--- config.mk ---
export PLATFORM = asap7
export DESIGN_NAME = coram_instream_reader_flat
export DESIGN_NICKNAME = d
export VERILOG_FILES = /design/src/rtl/coram_stream_pkg.sv /design/src/rtl/coram_instream_reader_if.sv /design/src/rtl/coram_prefetch_fifo.sv /design/src/rtl/coram_instream_reader.sv /design/src/flat_wrapper.sv
export SDC_FILE = /design/constraint.sdc
export NUM_CORES = 1
export LEC_CHECK = 0
export BUFFER_PORTS_ARGS = -buffer_cell BUFx3_ASAP7_75t_R
export CAP_MARGIN = 20
export CORE_MARGIN = 1
export CORE_UTILIZATION = 55
export CORNER = WC
export DETAILED_ROUTE_END_ITERATION = 7
export PLACE_DENSITY = 0.8
export SLEW_MARGIN = 10
export SYNTH_ARGS = -nofsm -noshare
export SYNTH_HDL_FRONTEND = slang
export SYNTH_SLANG_ARGS = --single-unit
--- constraint.sdc ---
# times in ps, capacitances in fF
create_clock -name clk_i -period 1010 [get_ports clk_i]
set_input_delay 0 -clock clk_i [delete_from_list [all_inputs] [get_ports clk_i]]
set_output_delay 0 -clock clk_i [all_outputs]
set_load 0.5 [all_outputs]
--- src/rtl/coram_stream_pkg.sv ---
// Shared constants and sizing helpers for the CoRAM stream reader/writer blocks.
package coram_stream_pkg;

  localparam int unsigned DefaultBufAddrLen = 1;
  localparam int unsigned DefaultDepth      = 2 ** DefaultBufAddrLen;

  // Occupancy must represent 0..Depth inclusive, hence one extra bit over the pointers.
  function automatic int unsigned occ_width(int unsigned addr_len);
    return addr_len + 1;
  endfunction

endpackage

--- src/rtl/coram_instream_reader_if.sv ---
// Input-stream (DEQ/Q/EMPTY) and output valid/ready signals of the stream reader.
interface coram_instream_reader_if #(
  parameter int unsigned DataWidth = 32
);
  logic [DataWidth-1:0] in_q;
  logic                 in_deq;
  logic                 in_empty;
  logic                 in_alm_empty;
  logic [DataWidth-1:0] out_data;
  logic                 out_valid;
  logic                 out_ready;

  modport master (
    output in_q, in_empty, in_alm_empty, out_ready,
    input  in_deq, out_data, out_valid
  );

  modport slave (
    input  in_q, in_empty, in_alm_empty, out_ready,
    output in_deq, out_data, out_valid
  );
endinterface

--- src/rtl/coram_prefetch_fifo.sv ---
// Register FIFO of 2**AddrLen entries; occupancy and head are visible with no flag latency.
module coram_prefetch_fifo
  import coram_stream_pkg::*;
#(
  parameter int unsigned DataWidth = 32,
  parameter int unsigned AddrLen   = DefaultBufAddrLen,
  localparam int unsigned Depth    = 2 ** AddrLen,
  localparam int unsigned OccW     = occ_width(AddrLen)
) (
  input  logic                 clk_i,
  input  logic                 rst_i,
  input  logic                 push_i,
  input  logic [DataWidth-1:0] wdata_i,
  input  logic                 pop_i,
  output logic [OccW-1:0]      occ_o,
  output logic [DataWidth-1:0] head_o
);

  logic [DataWidth-1:0] mem_q [Depth];
  logic [AddrLen-1:0]   wr_ptr_q, wr_ptr_d;
  logic [AddrLen-1:0]   rd_ptr_q, rd_ptr_d;
  logic [OccW-1:0]      occ_q, occ_d;

  always_comb begin
    wr_ptr_d = wr_ptr_q;
    rd_ptr_d = rd_ptr_q;
    occ_d    = occ_q;
    if (push_i) wr_ptr_d = wr_ptr_q + 1'b1;
    if (pop_i)  rd_ptr_d = rd_ptr_q + 1'b1;
    case ({push_i, pop_i})
      2'b10:   occ_d = occ_q + 1'b1;
      2'b01:   occ_d = occ_q - 1'b1;
      default: occ_d = occ_q;
    endcase
  end

  // Storage is cleared on reset so the head reads zero out of reset.
  always_ff @(posedge clk_i) begin
    if (rst_i) begin
      for (int unsigned i = 0; i < Depth; i++) mem_q[i] <= '0;
      wr_ptr_q <= '0;
      rd_ptr_q <= '0;
      occ_q    <= '0;
    end else begin
      if (push_i) mem_q[wr_ptr_q] <= wdata_i;
      wr_ptr_q <= wr_ptr_d;
      rd_ptr_q <= rd_ptr_d;
      occ_q    <= occ_d;
    end
  end

  assign occ_o  = occ_q;
  assign head_o = mem_q[rd_ptr_q];

endmodule

--- src/rtl/coram_instream_reader.sv ---
// Turns the CoRAM input stream DEQ/Q interface into a valid/ready stream with a prefetch buffer.
module coram_instream_reader
  import coram_stream_pkg::*;
#(
  parameter int unsigned CoramDataWidth = 32,
  parameter int unsigned BufAddrLen     = DefaultBufAddrLen,
  parameter int unsigned CntWidth       = 32
) (
  input  logic                      clk_i,
  input  logic                      rst_i,
  coram_instream_reader_if.slave    strm,
  output logic [CntWidth-1:0]       word_count_o
);

  localparam int unsigned Depth = 2 ** BufAddrLen;
  localparam int unsigned OccW  = occ_width(BufAddrLen);
  localparam int unsigned CrW   = OccW + 1;

  logic                      pend_q, pend_d;
  logic [CntWidth-1:0]       cnt_q, cnt_d;
  logic [OccW-1:0]           occ;
  logic [CoramDataWidth-1:0] head;
  logic                      pop;
  logic                      deq;
  logic [CrW-1:0]            credit_used;

  coram_prefetch_fifo #(
    .DataWidth (CoramDataWidth),
    .AddrLen   (BufAddrLen)
  ) u_fifo (
    .clk_i   (clk_i),
    .rst_i   (rst_i),
    .push_i  (pend_q),
    .wdata_i (strm.in_q),
    .pop_i   (pop),
    .occ_o   (occ),
    .head_o  (head)
  );

  // Credit counts the word still in flight from the stream; the ALM_EMPTY term stops a second
  // DEQ while the first one's effect on the flags may not yet be visible.
  always_comb begin
    pop         = (occ != '0) && strm.out_ready;
    credit_used = {1'b0, occ} + CrW'(pend_q) - CrW'(pop);
    deq         = !rst_i && !strm.in_empty && (credit_used < CrW'(Depth))
                  && !(strm.in_alm_empty && pend_q);
    pend_d      = deq;
    cnt_d       = cnt_q + CntWidth'(pop);
  end

  always_ff @(posedge clk_i) begin
    if (rst_i) begin
      pend_q <= 1'b0;
      cnt_q  <= '0;
    end else begin
      pend_q <= pend_d;
      cnt_q  <= cnt_d;
    end
  end

  assign strm.in_deq    = deq;
  assign strm.out_valid = (occ != '0);
  assign strm.out_data  = head;
  assign word_count_o   = cnt_q;

endmodule
--- src/flat_wrapper.sv ---
// flat-port wrapper written by rule: the top's interface ports become plain ports
module coram_instream_reader_flat import coram_stream_pkg::*;
#(
  parameter int unsigned CoramDataWidth = 32,
  parameter int unsigned BufAddrLen     = DefaultBufAddrLen,
  parameter int unsigned CntWidth       = 32
)
  (clk_i, rst_i, word_count_o, strm_in_q, strm_in_empty, strm_in_alm_empty, strm_out_ready, strm_in_deq, strm_out_data, strm_out_valid);
  coram_instream_reader_if strm_i ();
  input  logic clk_i;
  input  logic rst_i;
  output logic [CntWidth-1:0] word_count_o;
  input wire logic [$bits(strm_i.in_q)-1:0] strm_in_q;
  input wire logic [$bits(strm_i.in_empty)-1:0] strm_in_empty;
  input wire logic [$bits(strm_i.in_alm_empty)-1:0] strm_in_alm_empty;
  input wire logic [$bits(strm_i.out_ready)-1:0] strm_out_ready;
  output wire logic [$bits(strm_i.in_deq)-1:0] strm_in_deq;
  output wire logic [$bits(strm_i.out_data)-1:0] strm_out_data;
  output wire logic [$bits(strm_i.out_valid)-1:0] strm_out_valid;
  assign strm_i.in_q = strm_in_q;
  assign strm_i.in_empty = strm_in_empty;
  assign strm_i.in_alm_empty = strm_in_alm_empty;
  assign strm_i.out_ready = strm_out_ready;
  assign strm_in_deq = strm_i.in_deq;
  assign strm_out_data = strm_i.out_data;
  assign strm_out_valid = strm_i.out_valid;
  coram_instream_reader #(.CoramDataWidth(CoramDataWidth), .BufAddrLen(BufAddrLen), .CntWidth(CntWidth)) u_core (.clk_i(clk_i), .rst_i(rst_i), .strm(strm_i), .word_count_o(word_count_o));
endmodule
Word level (Yosys, flattened, before mapping) --
Memories as Yosys holds them, arrays and structs flattened. A register that Yosys moved wholly into a read port is not among the register bits. Index checks and enable logic that the tools add are counted.
Word-level totals: register bits 37, RAM bits 64, input port bits 37, output and inout port bits 66, word-level logic and storage cells 38, memories kept 1
Operators by class: $add $sub $neg 7, order comparisons 1, equal/unequal tests 2, muxes and demuxes 11, reduce and logical (&&, ||, !) cells 11
Memory list:
- u_core.u_fifo.mem_q | depth 2, width 32, rd ports 1, clocked after Yosys merged registers in 1, write ports 2, RTL line coram_prefetch_fifo.sv:19 | logic [DataWidth-1:0] mem_q [Depth];
Operators with widths (number):
- 32-bit by 1-bit adder with 32-bit output | 1
- 32-bit 2-to-1 mux | 1
- 32-bit OR reduction | 1
- 1-bit 2-to-1 mux | 9
- 1-bit logical AND | 5
- 2-bit one-hot mux with 2 select lines | 1
- 2-bit nonzero test | 2
- 2-bit by 1-bit adder with 3-bit output | 1
- 1-bit zero test | 3
- 3-bit by 2-bit less-than comparator with 1-bit output (second input constant) | 1
- 3-bit by 1-bit subtractor with 3-bit output | 1
- 1-bit adder (second input constant) | 2
- 2-bit by 1-bit adder with 2-bit output (second input constant) | 1
- 2-bit by 1-bit equality test with 1-bit output (second input constant) | 1
- 2-bit equality test (second input constant) | 1
- 2-bit by 1-bit subtractor with 2-bit output (second input constant) | 1

Logic depth before layout (Yosys ltp) --
Gate-level depths: netlist (run 1).
word-level depth 6, depth in mapped cells 6, depth with buffers taken out 6

Hierarchy --
A second synthesis (run 1) with hierarchy kept.
Second synthesis, totals: cells, all modules 611, area, all modules 75.641 um^2
By module, submodules not included:
- coram_prefetch_fifo | instances 1, cells an instance 409, area an instance 50.199 um^2, sequential area each 20.120 um^2
- coram_instream_reader | instances 1, cells an instance 202, area an instance 25.442 um^2, sequential area each 9.623 um^2

Least setup slack after synthesis (run 1) --
Ideal clock, no wire load.
path type reg-to-reg, start register u_core.cnt_q[11] (netlist: u_core.word_count_o[11]), end register u_core.cnt_q[20] (netlist: u_core.word_count_o[20]), library setup time 28.1 ps, data arrival time 410.7 ps, data required time 981.9 ps, path slack 571.2 ps, stages on the path, launching flop included 6, buffers on the path 0, cell sequence DFFHQNx1 -> OR4x1 -> OR5x2 -> OR5x1 -> XNOR2x2 -> AND2x2
Between the ends: cells in the longest elaborated chain, start to end 1
RTL lines:
- start, declared | RTL line coram_instream_reader.sv:20 | logic [CntWidth-1:0] cnt_q, cnt_d;
- start signal, assigned | RTL line coram_instream_reader.sv:57 | cnt_q <= cnt_d;
- 32-bit by 1-bit adder with 32-bit output | RTL line coram_instream_reader.sv:48 | cnt_d = cnt_q + CntWidth'(pop);
No other way between the ends. A chain may end at the register's enable or synchronous reset.

==> metrics.md, run 1 <==
| Metric | Value |
|---|---|
| Slew Viols, Final | 0 |
| Final worst-path cycle share | 0.543 |
| Initial Utilization | 0.571 |
| VDD IR-drop max | 2000 uV |
| Gpl congestion | 0.550 |
| Critical path data arrival time | 548 ps |
| Switching power share of the total | 0.248 |
| Post-Layout Cell Count | 844 |
| Die area | 173 um^2 |
| Via count | 5585 |
| Avg Synthesized Cell Area | 0.130 um^2 |
| Filler cell count | 559 |
| Reg-to-Reg End | u_core.word_count_o[29]$_SDFF_PP0_ |
| DRT Pass-1 Iters | 4 |
| Seq/Total Area, Yosys | 0.436 |
| I/O Buffers | 102 |
| DR vias/cell | 6.62 |
| Clock Tree Buf Depth | 2 |
| Largest net degree at the start of global routing | 39 |
| Die height | 13.1 um |
| TNS Setup | 0 ps |
| Part of the power in registers | 0.503 |
| Final ANT Viol Nets | 0 |
| Clock root buffer | BUFx4 |
| Multi-input combinational cell area | 31.4 um^2 |
| Power, Total | 0.202 mW |
| Max-cap violations | 0 |
| R2R setup slack | 506 ps |
| Clk network pwr share | 0.295 |
| Syn_nets | 560 |
| Share of layout cells above drive strength 1 | 0.482 |
| Row cnt | 40 |
| Post-Place Setup Slack | 553 ps |
| Final wirelength | 1510 um |
| # diodes | 0 |
| Min-delay worst type | input pin to flip-flop |
| Switch Pwr | 0.0501 mW |
| Critical path fanouts, max | 38 |
| Comb power frac | 0.202 |
| Clk_skew | 6.62 ps |
| Clk pin slew, worst setup/hold paths | 47 ps |
| H-tree Lvls | 3 |
| GRT Overall Usage | 0.104 |
| DP Wirelength | 923 um |
| DR WL/cell | 1.79 um |
| Sequential Area | 29.8 um^2 |
| Tightest Pin Transition | 256 ps |
| Relative slew slack | 0.199 |
| Vias in the first global route | 5348 |
| Hold Startpoint | strm_in_q[4] |
| YS warnings | 1 |
| # DRC | 0 |
| CTS tree | done |
| Worst hold stages | 5 |
| First-pass GRT wire length | 2430 um |
| Die width | 13.1 um |
| Mapped Cells | 523 |
| RSZ-0062 raised after global routing | false |
| Most common cell after layout, fill and taps aside | BUFx2 |
| Final Util | 0.758 |
| Iteration-0 DRC Markers | 148 |
| Power per cell area | 2230 nW/um^2 |
| CTS buffer count | 9 |
| Worst-Skew Late Latency | 98 ps |
| # Post-CTS Setup Buffers | 0 |
| Most frequent cells in the layout | 155 x BUFx2, 106 x INVx1, 102 x BUFx3 |
| Synth unique cells | 30 |
| GRT overflow | 0 |
| R2R depth | 7 |
| Hold Vio Cnt, Final | 0 |
| Internal power | 0.151 mW |
| Clock Sinks | 102 |
| Outcome | finished clean |
| Setup crit end kind | primary output |
| Minimum clock period | 548 ps |
| Hold Path Sink | u_core.u_fifo.mem_q[1][4]$_SDFFCE_PN0P_ |
| Dpl cells | 677 |
| Total Nets Final | 796 |
| Area of the core | 120 um^2 |
| Synthesized cell area | 68.2 um^2 |
| Final setup viols | 0 |
| Area growth, synth to finish | 32.9% |
| Yosys reg bits | 102 |
| Worst flop-to-flop path startpoint | u_core.u_fifo.occ_o[0]$_SDFFE_PP0P_ |
| LEAKAGE | 1250 nW |
| CP required | 1010 ps |
| # IOs | 103 |
| Crit path kind | flip-flop to primary output |
| Setup ws final | 462 ps |
| Critical Path Start Type | flip-flop |
| Max frequency | 1820 MHz |
==> cells in the mapped netlist <==
library cell | count | area share
INVx1 | 106 | 0.068
DFFHQNx1 | 102 | 0.44
AO22x1 | 64 | 0.12
OA21x2 | 37 | 0.055
NAND2x1 | 35 | 0.045
BUFx2 | 30 | 0.032
AND2x2 | 22 | 0.028
OR4x1 | 20 | 0.030
OR3x1 | 18 | 0.023
XNOR2x2 | 17 | 0.040
AND3x1 | 16 | 0.021
OAI21x1 | 9 | 0.015
NOR2x1 | 7 | 0.0090
OR5x1 | 6 | 0.010
OR4x2 | 5 | 0.0085
AND4x1 | 4 | 0.0060
OR2x2 | 4 | 0.0051
AO21x1 | 3 | 0.0038
OR5x2 | 3 | 0.0058
AND5x1 | 2 | 0.0034
AO31x2 | 2 | 0.0068
AOI211x1 | 2 | 0.0051
XNOR2x1 | 2 | 0.0051
AO21x2 | 1 | 0.0015
BUFx3 | 1 | 0.0013
BUFx6f | 1 | 0.0021
NOR3x1 | 1 | 0.0024
OA211x2 | 1 | 0.0017
OA31x2 | 1 | 0.0032
XOR2x2 | 1 | 0.0024
==> flip-flops by register name (all words and copies together) (netlist names), named ones only <==
name,count
u_core.word_count_o,32
u_core.u_fifo.rd_ptr_q,1
u_core.pend_q,1
u_core.u_fifo.mem_q,64
u_core.u_fifo.wr_ptr_q,1
u_core.u_fifo.occ_o,2
==> area by class of cell <==
type | count | share of cell area
repair buffers | 257 | 0.223
multi-input cells | 283 | 0.347
clock buffers | 12 | 0.0185
clock inverters | 4 | 0.00659
flip-flops and latches | 102 | 0.328
inverters | 106 | 0.0511
well taps | 80 | 0.0257
==> metal layers <==
| metal | wire length [um] | track usage | vias to the layer above | share of wire |
|---|---|---|---|---|
| M1 | - | - | 2219 | - |
| M2 | 570 | 0.232 | 2930 | 0.38 |
| M3 | 752 | 0.213 | 363 | 0.50 |
| M4 | 127 | 0.0242 | 73 | 0.084 |
| M5 | 59 | 0.0389 | 0 | 0.039 |
| M6 | 0 | 0 | 0 | 0 |
| M7 | 0 | 0 | - | 0 |
==> how the worst max path moves through the flow <==
stage	startpoint	to	slack (ps)
2_1_floorplan	u_core.word_count_o[11]$_SDFF_PP0_	u_core.word_count_o[20]$_SDFF_PP0_	571
3_3_place_gp	u_core.u_fifo.occ_o[0]$_SDFFE_PP0P_	u_core.word_count_o[24]$_SDFF_PP0_	562
3_5_place_dp	u_core.u_fifo.occ_o[0]$_SDFFE_PP0P_	u_core.word_count_o[24]$_SDFF_PP0_	553
4_1_cts	flip-flop	strm_out_data[22]	477
5_1_grt	flip-flop	strm_out_data[27]	445
6_report	flip-flop	strm_out_data[27]	462
==> critical path, cell delays in order, from the launching register on <==
cell and delay, ps:
DFFHQNx3 179, BUFx2 136, NAND2x1 48, OA21x2 42, BUFx3 27
==> timing repair <==
item                      CTS  global route
hold buffers              139            12
resized for setup           0             0
hold endpoints to repair   71            12
==> stage by stage <==
| step | instance area (um^2) | hold WS, ps |
|---|---|---|
| final | 90.7 | 6.93 |
| after global routing | 90.7 | 0.0470 |
| after CTS | 89.8 | -18.0 |
| after detailed placement | 77.4 | 21.4 |
| after global placement | 77.4 | 20.5 |
| after floorplan | 68.2 | -7.00 |
==> logic make-up (layout without fill, tap and decap cells) <==
family	after synthesis	after routing	synth area share
simple gates	143	143	0.197
buf+inv	138	379	0.103
compound gates	120	120	0.216
flops	102	102	0.436
xor+xnor	20	20	0.0474
==> power by group through the flow <==
stage | registers (mW) | clock network [mW] | logic [mW]
2_1_floorplan | 0.104 | 0 | 0.0214
3_3_place_gp | 0.106 | 0 | 0.0329
3_5_place_dp | 0.106 | 0 | 0.0332
4_1_cts | 0.102 | 0.0598 | 0.0398
5_1_grt | 0.102 | 0.0631 | 0.0427
6_report | 0.102 | 0.0595 | 0.0408
Note: power is estimated with default switching activity, not from simulation.
==> run 2, diff against run 1 <==
==> constraint.sdc (replaced) <==
# times in ps, capacitances in fF
create_clock -name clk_i -period 530 [get_ports clk_i]
set_input_delay 0 -clock clk_i [delete_from_list [all_inputs] [get_ports clk_i]]
set_output_delay 0 -clock clk_i [all_outputs]
set_load 0.5 [all_outputs]
==> run 2 against run 1 <==
Effect of this change:
- register-to-register slack got worse by 480 ps
- combinational power increased by 87%
- cell area decreased by 0.29%
- count of clock-buffer cells in the layout unchanged
- critical path depth increased by 3
- worst setup slack got worse by 430 ps
- non-clock buffer count increased by 2
- power increased by 79%
- critical path type is now flip-flop to flip-flop
- critical endpoint is now u_core.word_count_o[29]$_SDFF_PP0_
==> metrics.md, run 2 (synthesis gave the netlist of run 1 again) <==
| Metric | Value |
|---|---|
| Outcome | finished clean |
| Area of the core | 120 um^2 (unchanged) |
| Most frequent cells in the layout | 157 x BUFx2, 106 x INVx1, 102 x BUFx3 |
| DRT Pass-1 Iters | 3 (-1) |
| Min-delay worst type | input pin to flip-flop |
| Multi-input combinational cell area | 31.4 um^2 (unchanged) |
| Slew Viols, Final | 0 (unchanged) |
| Power per cell area | 4000 nW/um^2 (+80%) |
| Clk pin slew, worst setup/hold paths | 45 ps (-2 ps) |
| GRT Overall Usage | 0.105 (+0.000602) |
| Internal power | 0.268 mW (+78%) |
| Comb power frac | 0.210 (+0.008) |
| Critical path fanouts, max | 7 (-82%) |
| Final setup viols | 0 (unchanged) |
| Clk network pwr share | 0.254 (-0.041) |
| Vias in the first global route | 5267 (-1.5%) |
| Via count | 5520 (-1.2%) |
| Sequential Area | 29.8 um^2 (unchanged) |
| Max frequency | 2000 MHz |
| Clk_skew | 7.14 ps (+0.521 ps) |
| R2R setup slack | 30 ps (-476 ps) |
| R2R depth | 7 (unchanged) |
| Part of the power in registers | 0.535 (+0.032) |
| Switch Pwr | 0.0924 mW (+84%) |
| Hold Path Sink | u_core.u_fifo.mem_q[1][7]$_SDFFCE_PN0P_ |
| Initial Utilization | 0.571 (unchanged) |
| Biggest register | u_core.u_fifo.mem_q |
| Worst flop-to-flop path startpoint | u_core.u_fifo.occ_o[0]$_SDFFE_PP0P_ |
| # DRC | 0 (unchanged) |
| Critical Path Start Type | flip-flop |
| Worst hold stages | 5 (unchanged) |
| Die height | 13.1 um (unchanged) |
| # IOs | 103 (unchanged) |
| VDD IR-drop max | 3110 uV (+56%) |
| Final ANT Viol Nets | 0 (unchanged) |
| Final wirelength | 1480 um (-1.9%) |
| Max-cap violations | 0 (unchanged) |
| Critical path data arrival time | 578 ps (+30 ps) |
| Iteration-0 DRC Markers | 129 (-13%) |
| DR vias/cell | 6.52 (-1.4%) |
| CTS buffer count | 9 (unchanged) |
| Die area | 173 um^2 (unchanged) |
| Row cnt | 40 (unchanged) |
| Clock Tree Buf Depth | 2 (unchanged) |
| Filler cell count | 547 (-2.1%) |
| M3 WL | 732 um (-2.7%) |
| Tightest Pin Transition | 161 ps (-95.3 ps) |
| Minimum clock period | 500 ps |
| CP required | 608 ps (-402 ps) |
| H-tree Lvls | 3 (unchanged) |
| Crit path kind | flip-flop to flip-flop |
| Switching power share of the total | 0.255 (+0.00720) |
| Hold Vio Cnt, Final | 0 (unchanged) |
| DR WL/cell | 1.75 um (-2.1%) |
| WL M2 | 559 um (-1.9%) |
| Setup crit end kind | flip-flop |
| Clock root buffer | BUFx4 |
| Clock Sinks | 102 (unchanged) |
| Power, Total | 0.362 mW (+79%) |
| Largest net degree at the start of global routing | 37 (-5.1%) |
| First-pass GRT wire length | 2440 um (+0.25%) |
| Relative slew slack | 0.497 (+0.298) |
| LEAKAGE | 1250 nW (-0.27%) |
| Gpl congestion | 0.546 (-0.87%) |
| M4 routed WL | 125 um (-1.6%) |
| TNS Setup | 0 ps (unchanged) |
| CTS tree | done |
| Final worst-path cycle share | 0.944 |
| DP Wirelength | 928 um (+0.54%) |
| Area growth, synth to finish | 32.5% |
| Worst-Skew Late Latency | 97 ps (about the same) |
| Hold Startpoint | strm_in_q[7] |
| Reg-to-Reg End | u_core.word_count_o[29]$_SDFF_PP0_ |
| GRT overflow | 0 (unchanged) |
| # diodes | 0 (unchanged) |
| Total Nets Final | 798 (+0.25%) |
| Most common cell after layout, fill and taps aside | BUFx2 |
| RSZ-0062 raised after global routing | false |
| Die width | 13.1 um (unchanged) |
| I/O Buffers | 102 (unchanged) |
| Max FFs per register | 64 (unchanged) |
| Share of layout cells above drive strength 1 | 0.483 (+0.00135) |
run 2: worst max-delay path by stage:
stage / depth (start not counted) / to / from / slack (ps)
after detailed placement: 5 / u_core.word_count_o[20]$_SDFF_PP0_ / u_core.word_count_o[11]$_SDFF_PP0_ / 77
after global placement: 5 / u_core.word_count_o[20]$_SDFF_PP0_ / u_core.word_count_o[11]$_SDFF_PP0_ / 81
after floorplan: 5 / u_core.word_count_o[20]$_SDFF_PP0_ / u_core.word_count_o[11]$_SDFF_PP0_ / 91
after CTS: 7 / u_core.word_count_o[29]$_SDFF_PP0_ / u_core.u_fifo.occ_o[0]$_SDFFE_PP0P_ / 32
after global routing: 7 / u_core.word_count_o[29]$_SDFF_PP0_ / u_core.word_count_o[3]$_SDFF_PP0_ / 13
final: 7 / u_core.word_count_o[29]$_SDFF_PP0_ / u_core.u_fifo.occ_o[0]$_SDFFE_PP0P_ / 30
run 2: power groups by stage:
stage               Sequential [mW]  Clock (mW)  Combinational, mW
detailed placement            0.201           0             0.0622
global placement              0.201           0             0.0618
global route                  0.194      0.0989             0.0797
floorplan                     0.198           0             0.0403
finish                        0.194      0.0920             0.0761
CTS                           0.194      0.0927             0.0747
run 2: timing repair:
action | in CTS | in global routing
endpoints found under the setup margin | 0 | 0
setup buffers | 0 | 0
endpoints found under the hold margin | 73 | 10
hold buffers | 140 | 10
resized for setup | 0 | 0
run 2: stage by stage:
step | hold WS, ps | util | setup WS, ps | instance area (um^2) | std cells
floorplan | -7.00 | - | 91.2 | 68.2 | 523
global placement | 20.4 | 0.650 | 80.6 | 77.7 | 680
detailed placement | 19.7 | 0.650 | 76.8 | 77.7 | 680
finish | 5.95 | 0.756 | 29.8 | 90.4 | 846
global route | 0.0391 | 0.756 | 12.6 | 90.4 | 846
CTS | 2.12 | 0.750 | 32.0 | 89.7 | 836
run 2: cell type report:
cell class / count / area share
multi-input cells: 283 / 0.348
flip-flops and latches: 102 / 0.329
repair buffers: 259 / 0.227
inverters: 106 / 0.0513
well taps: 80 / 0.0258
clock buffers: 12 / 0.0131
clock inverters: 4 / 0.00629
run 2: worst max-delay path, stage by stage, from the launching register on:
cell and delay (ps):
DFFHQNx1 112, AND2x2 51, OR5x1 100, OR4x1 81
OR4x1 63, BUFx2 32, NAND2x1 14, BUFx2 27
run 2: per-layer routing:
layer / up-vias / share of wire / global-route usage
M5: 0 / 0.043 / 0.0417
M7: - / 0 / 0
M6: 0 / 0 / 0
M2: 2876 / 0.38 / 0.235
M3: 353 / 0.49 / 0.211
M4: 68 / 0.084 / 0.0246
M1: 2223 / - / -
